**config.mk**
```make
export PLATFORM = ihp-sg13g2
export DESIGN_NAME = register_bank_mp
export DESIGN_NICKNAME = d
export VERILOG_FILES = /design/src/rtl/register_bank_pkg.sv /design/src/rtl/register_bank_init_seq.sv /design/src/rtl/register_bank_mp.sv
export SDC_FILE = /design/constraint.sdc
export NUM_CORES = 2
export LEC_CHECK = 0
export BUFFER_PORTS_ARGS = -buffer_cell sg13g2_buf_2
export CAP_MARGIN = 20
export CORE_ASPECT_RATIO = 0.8
export CORE_MARGIN = 20
export CORE_UTILIZATION = 45
export CTS_CLUSTER_DIAMETER = 50
export DETAILED_ROUTE_END_ITERATION = 16
export MAX_ROUTING_LAYER = Metal4
export PLACE_DENSITY_LB_ADDON = 0.2
export SLEW_MARGIN = 20
export SYNTH_ARGS = -nofsm -noshare
export SYNTH_HDL_FRONTEND = slang
export SYNTH_SLANG_ARGS = --single-unit
```
**constraint.sdc**
```tcl
create_clock -name clk -period 1.6 [get_ports clk]
set_clock_uncertainty 0.15 [all_clocks]
set_input_delay 0.16 -clock clk [delete_from_list [all_inputs] [get_ports clk]]
set_output_delay 0.16 -clock clk [all_outputs]
set_load 0.05 [all_outputs]
```
**src/rtl/register_bank_pkg.sv**
```systemverilog
// Shared types and helpers for the multi-port register bank.
// Default geometry matches the 32x64 ARM integer file.
package register_bank_pkg;

  typedef enum logic {
    ST_INIT,
    ST_RUN
  } state_e;

  localparam int DEF_WIDTH    = 64;
  localparam int DEF_DEPTH    = 32;
  localparam int DEF_ZERO_IDX = 31;

  // Address width for n entries (n need not be a power of two).
  function automatic int clog2(input int n);
    int r;
    r = 0;
    while ((1 << r) < n) r++;
    return r;
  endfunction

endpackage

```
**src/rtl/register_bank_init_seq.sv**
```systemverilog
// Init sequencer: walks every register once after reset or clear.
// Holds the bank off the write-back path until the walk finishes.
module register_bank_init_seq
  import register_bank_pkg::*;
#(
  parameter int WIDTH    = DEF_WIDTH,
  parameter int DEPTH    = DEF_DEPTH,
  parameter int INIT_IDX = 1,
  parameter int AW       = clog2(DEPTH)
) (
  input  logic             clk,
  input  logic             rst,
  input  logic             clear,
  output logic             init_we,
  output logic [AW-1:0]    init_addr,
  output logic [WIDTH-1:0] init_data,
  output logic             ready
);

  localparam logic [AW-1:0] LAST = AW'(DEPTH - 1);

  state_e        state, state_n;
  logic [AW-1:0] idx, idx_n;

  // State and walk index; reset restarts the walk.
  always_ff @(posedge clk or posedge rst) begin
    if (rst) begin
      state <= ST_INIT;
      idx   <= '0;
    end else begin
      state <= state_n;
      idx   <= idx_n;
    end
  end

  // Next state: walk to LAST then run; clear restarts the walk.
  always_comb begin
    state_n = state;
    idx_n   = idx;
    init_we = 1'b0;
    ready   = 1'b0;
    unique case (state)
      ST_INIT: begin
        init_we = 1'b1;
        if (idx == LAST) begin
          state_n = ST_RUN;
        end else begin
          idx_n = idx + 1'b1;
        end
      end
      ST_RUN: begin
        ready = 1'b1;
        if (clear) begin
          state_n = ST_INIT;
          idx_n   = '0;
        end
      end
    endcase
  end

  assign init_addr = idx;
  assign init_data = (INIT_IDX != 0) ? WIDTH'(idx) : '0;

endmodule

```
**src/rtl/register_bank_mp.sv**
```systemverilog
// Multi-port register bank between decode and write-back.
// N combinational read ports, one write port, optional XZR/bypass.
module register_bank_mp
  import register_bank_pkg::*;
#(
  parameter  int WIDTH    = DEF_WIDTH,
  parameter  int DEPTH    = DEF_DEPTH,
  parameter  int NUM_RD   = 2,
  parameter  int ZERO_EN  = 1,
  parameter  int ZERO_IDX = DEF_ZERO_IDX,
  parameter  int BYPASS   = 1,
  parameter  int INIT_IDX = 1,
  localparam int AW       = clog2(DEPTH)
) (
  input  logic                    clk,
  input  logic                    rst,
  input  logic [NUM_RD*AW-1:0]    rd_addr,
  output logic [NUM_RD*WIDTH-1:0] rd_data,
  input  logic                    wr_en,
  input  logic [AW-1:0]           wr_addr,
  input  logic [WIDTH-1:0]        wr_data,
  input  logic                    clear,
  output logic                    ready
);

  localparam logic [AW:0]   DEPTH_W = (AW + 1)'(DEPTH);
  localparam logic [AW-1:0] ZIDX    = AW'(ZERO_IDX);

  logic [WIDTH-1:0] mem [DEPTH];

  logic             init_we;
  logic [AW-1:0]    init_addr;
  logic [WIDTH-1:0] init_data;
  logic             user_we;

  register_bank_init_seq #(
    .WIDTH   (WIDTH),
    .DEPTH   (DEPTH),
    .INIT_IDX(INIT_IDX),
    .AW      (AW)
  ) u_init (
    .clk      (clk),
    .rst      (rst),
    .clear    (clear),
    .init_we  (init_we),
    .init_addr(init_addr),
    .init_data(init_data),
    .ready    (ready)
  );

  assign user_we = wr_en && ready && !clear
                && ({1'b0, wr_addr} < DEPTH_W)
                && !((ZERO_EN != 0) && (wr_addr == ZIDX));

  // Storage: sequencer owns the array during INIT, write-back otherwise.
  always_ff @(posedge clk) begin
    if (init_we) begin
      mem[init_addr] <= init_data;
    end else if (user_we) begin
      mem[wr_addr] <= wr_data;
    end
  end

  for (genvar k = 0; k < NUM_RD; k++) begin : g_rd
    logic [AW-1:0]    a;
    logic [WIDTH-1:0] d;

    assign a = rd_addr[k*AW +: AW];

    // Read mux: range, zero register, bypass, then array.
    always_comb begin
      d = '0;
      if (!ready || ({1'b0, a} >= DEPTH_W)) begin
        d = '0;
      end else if ((ZERO_EN != 0) && (a == ZIDX)) begin
        d = '0;
      end else if ((BYPASS != 0) && wr_en && (a == wr_addr)) begin
        d = wr_data;
      end else begin
        d = mem[a];
      end
    end

    assign rd_data[k*WIDTH +: WIDTH] = d;
  end

endmodule

```
==> results.json <==
{
  "overflow": 0,
  "ctsHtreeMaxLevel": 6,
  "cts_tree": "built",
  "setup_viol": 2179,
  "core_um2": 455000,
  "pwr_density_cell_nw_per_um2": 672,
  "fin_ws_ns": -0.626,
  "netSwitchingFraction_pct": 20.9,
  "grt_setup_unrepaired": "yes",
  "cp_top_family": "buffers and inverters",
  "grt_usage_pct": 18.7,
  "crit_path_max_incr_delay_ns": 0.24,
  "wl_metal4_um": 20700,
  "synth_cell_types": 40,
  "most-common-layout-cells": "mux2_1, dfrbpq_1, tiehi",
  "fillers": 21000,
  "first_pass_iters": 6,
  "start_kind": "flip-flop",
  "fin_crit_ns": 2.23,
  "dr_wl_metal3_um": 269000,
  "seq_area_um2": 101000,
  "relSlewSlack_pct": 83.3,
  "r2r_start": "u_init.state",
  "start_util_pct": 45.4,
  "rows": 159,
  "finalSetupTns_ns": -760.91,
  "path_clk_slew_ns": 0.02,
  "place_area_um2": 245000,
  "area_delta_synth_final_pct": 32.3,
  "netlist_instances": 8052,
  "routedWlPerCell_um": 46.5,
  "p_int_uw": 145000,
  "multi_input_area_um2": 92900,
  "p_clk_share_pct": 35.9,
  "nets": 11900,
  "drv_fanout": 0,
  "finalHoldViolCount": 0,
  "crit_start": "u_init.state",
  "min_from": "mem[31][14]",
  "crit_chain": "buf_8 > inv_8 > a21oi_2 > o21ai_1 > buf_4 > buf_16 > buf_16 > or4_1 > o21ai_1 > buf_2 > buf_8",
  "worst-path-buf-inv": 7,
  "fin_util_pct": 60.0,
  "gp_congestion": 0.618,
  "drt_iter0_drc": 4436,
  "port_buffers": 211,
  "synth.avg_cell_area_um2": 25.6,
  "synthFlopType": "dfrbpq_1",
  "cp.arrival_ns": 1.92,
  "critPathKind": "flip-flop to primary output",
  "post-route-period-util_pct": 139,
  "die_h_um": 646,
  "ios": 212,
  "vias": 78700,
  "crit_path_top_delay_cell": "o21ai_1",
  "power.switching_uw": 38400,
  "worst_slew_pin_slew_ns": 0.419,
  "min_path_type": "flip-flop to flip-flop",
  "vdd_drop_max_mv": 21.4,
  "ys_ff_latch": 2054,
  "final_common_cell": "mux2_1",
  "vias_per_cell": 6.51,
  "die_width_um": 797,
  "cts_buffer_depth": 4,
  "dieArea_um2": 515000,
  "taps": 0,
  "ys_warn_count": 1,
  "grt_start_max_net_pins": 9,
  "p_total_uw": 184000,
  "top_layer": "Metal4",
  "wl_metal2_um": 273000,
  "leakage_uw": 14.0,
  "crit_required_ns": 1.29,
  "ant_nets": 0,
  "grt_pass1_vias": 84200,
  "cts.sinks": 2054,
  "p_seq_share_pct": 45.0,
  "cts_buffers": 413,
  "synth_seq_area_share_pct": 48.8,
  "maxSlewViolCount": 0,
  "antenna_found_initial": 3,
  "maxCapViolations": 0,
  "grt_pass1_wl_um": 782000,
  "drcViolationCount": 0,
  "status": "finished with violations",
  "fmax_ghz": 0.449,
  "comb_power_share_pct": 19.0,
  "layout-drive-gt1-share_pct": 20.2,
  "wl_um": 562000,
  "place_hpwl_um": 425000,
  "root_buffer": "buf_16",
  "crit_fanout": 4,
  "violations": "setup timing",
  "fin_area_um2": 273000,
  "clock_latency_ns": 0.46,
  "syn_area_um2": 206000,
  "endpoint_kind": "primary output"
}
==> final cells by class <==
cell class	instances	share of cell area (%)
Sequential cell	2054	36.9
Multi-Input combinational cell	4991	34.0
Timing Repair Buffer	2272	14.9
Tie cell	2048	5.44
Inverter	42	0.0890
Clock buffer	528	8.31
Clock inverter	157	0.420
Antenna cell	1	0.00199
==> cell usage after synthesis (4+ instances only) <==
master	count	area share, %
nand3_1	75	0.33
nor2_1	150	0.53
a21o_1	5	0.031
nand4_1	63	0.33
buf_4	163	1.1
buf_8	102	1.2
nand2b_1	154	0.68
nor3_1	9	0.040
mux2_1	2318	20
and4_1	65	0.46
buf_16	54	1.2
nor2b_1	14	0.062
xnor2_1	7	0.049
a221oi_1	7	0.049
buf_1	167	0.59
dfrbpq_1	2054	49
nand2_1	400	1.4
o21ai_1	297	1.3
nand3b_1	4	0.025
or2_1	66	0.29
nor3_2	15	0.12
a21oi_1	52	0.23
a22oi_1	181	0.95
xor2_1	4	0.028
or4_1	64	0.45
buf_2	478	2.1
and2_1	127	0.56
inv_1	40	0.11
mux4_1	896	17
==> power by group through the flow <==
stage          sequential, µW  combinational [µW]  clock [µW]
6_report                82700               34900       66000
5_1_grt                 83200               36500       67900
4_1_cts                 82600               34400       65700
3_5_place_dp            83100               32600           0
3_3_place_gp            82700               32400           0
2_1_floorplan           81700               20900           0
==> metrics by stage <==
stage               hold WS (ns)  worst slack (ns)  instances
floorplan                  0.115            -0.216      10100
global route              0.0916            -0.835      12100
detailed placement         0.128            -0.768      11300
finish                     0.132            -0.626      12100
global placement           0.126            -0.703      11300
CTS                       0.0567            -0.815      12100
==> routing by layer <==
metal | vias to the layer above | GRT usage, %
Metal2 | 38000 | 30.4
Metal1 | 38600 | -
Metal4 | 0 | 0.698
Metal3 | 2087 | 23.7
Metal5 | - | -
==> worst paths after layout <==
kind | to | slack [ns] | depth (start not counted)
hold / removal | mem[31][14] | 0.13 | 1
hold reg to reg | mem[31][14] | 0.13 | 1
min in group asynchronous | u_init.init_addr[0] | 0.37 | 3
setup reg to reg | mem[12][43] | -0.55 | 10
setup / recovery | rd_data[119] | -0.63 | 11
max in group asynchronous | u_init.state | 0.91 | 3
==> repair_timing <==
action | CTS | global route
hold buffers | 66 | 0
endpoints found under the hold margin | 1965 | 0
resized for setup | 308 | 59
endpoints found under the setup margin | 2176 | 2182
setup buffers | 46 | 17
pin swaps | 132 | 92
==> sequential cells by signal (all words and copies together) (netlist names) <==
register and flops:
u_init.state 1, u_init.init_addr 5, mem 2048
==> logic make-up after synthesis <==
| group | count (synthesis) | share of synthesized area, % |
|---|---|---|
| AO/OA/AOI/OAI | 545 | 2.59 |
| AND/OR/NAND/NOR | 1220 | 5.36 |
| XOR/XNOR | 11 | 0.0774 |
| buffers and inverters | 1006 | 6.30 |
| multiplexers | 3215 | 36.9 |
| flip-flops | 2054 | 48.8 |
| other | 1 | 0.00352 |
(Power assumes the default switching activity.)
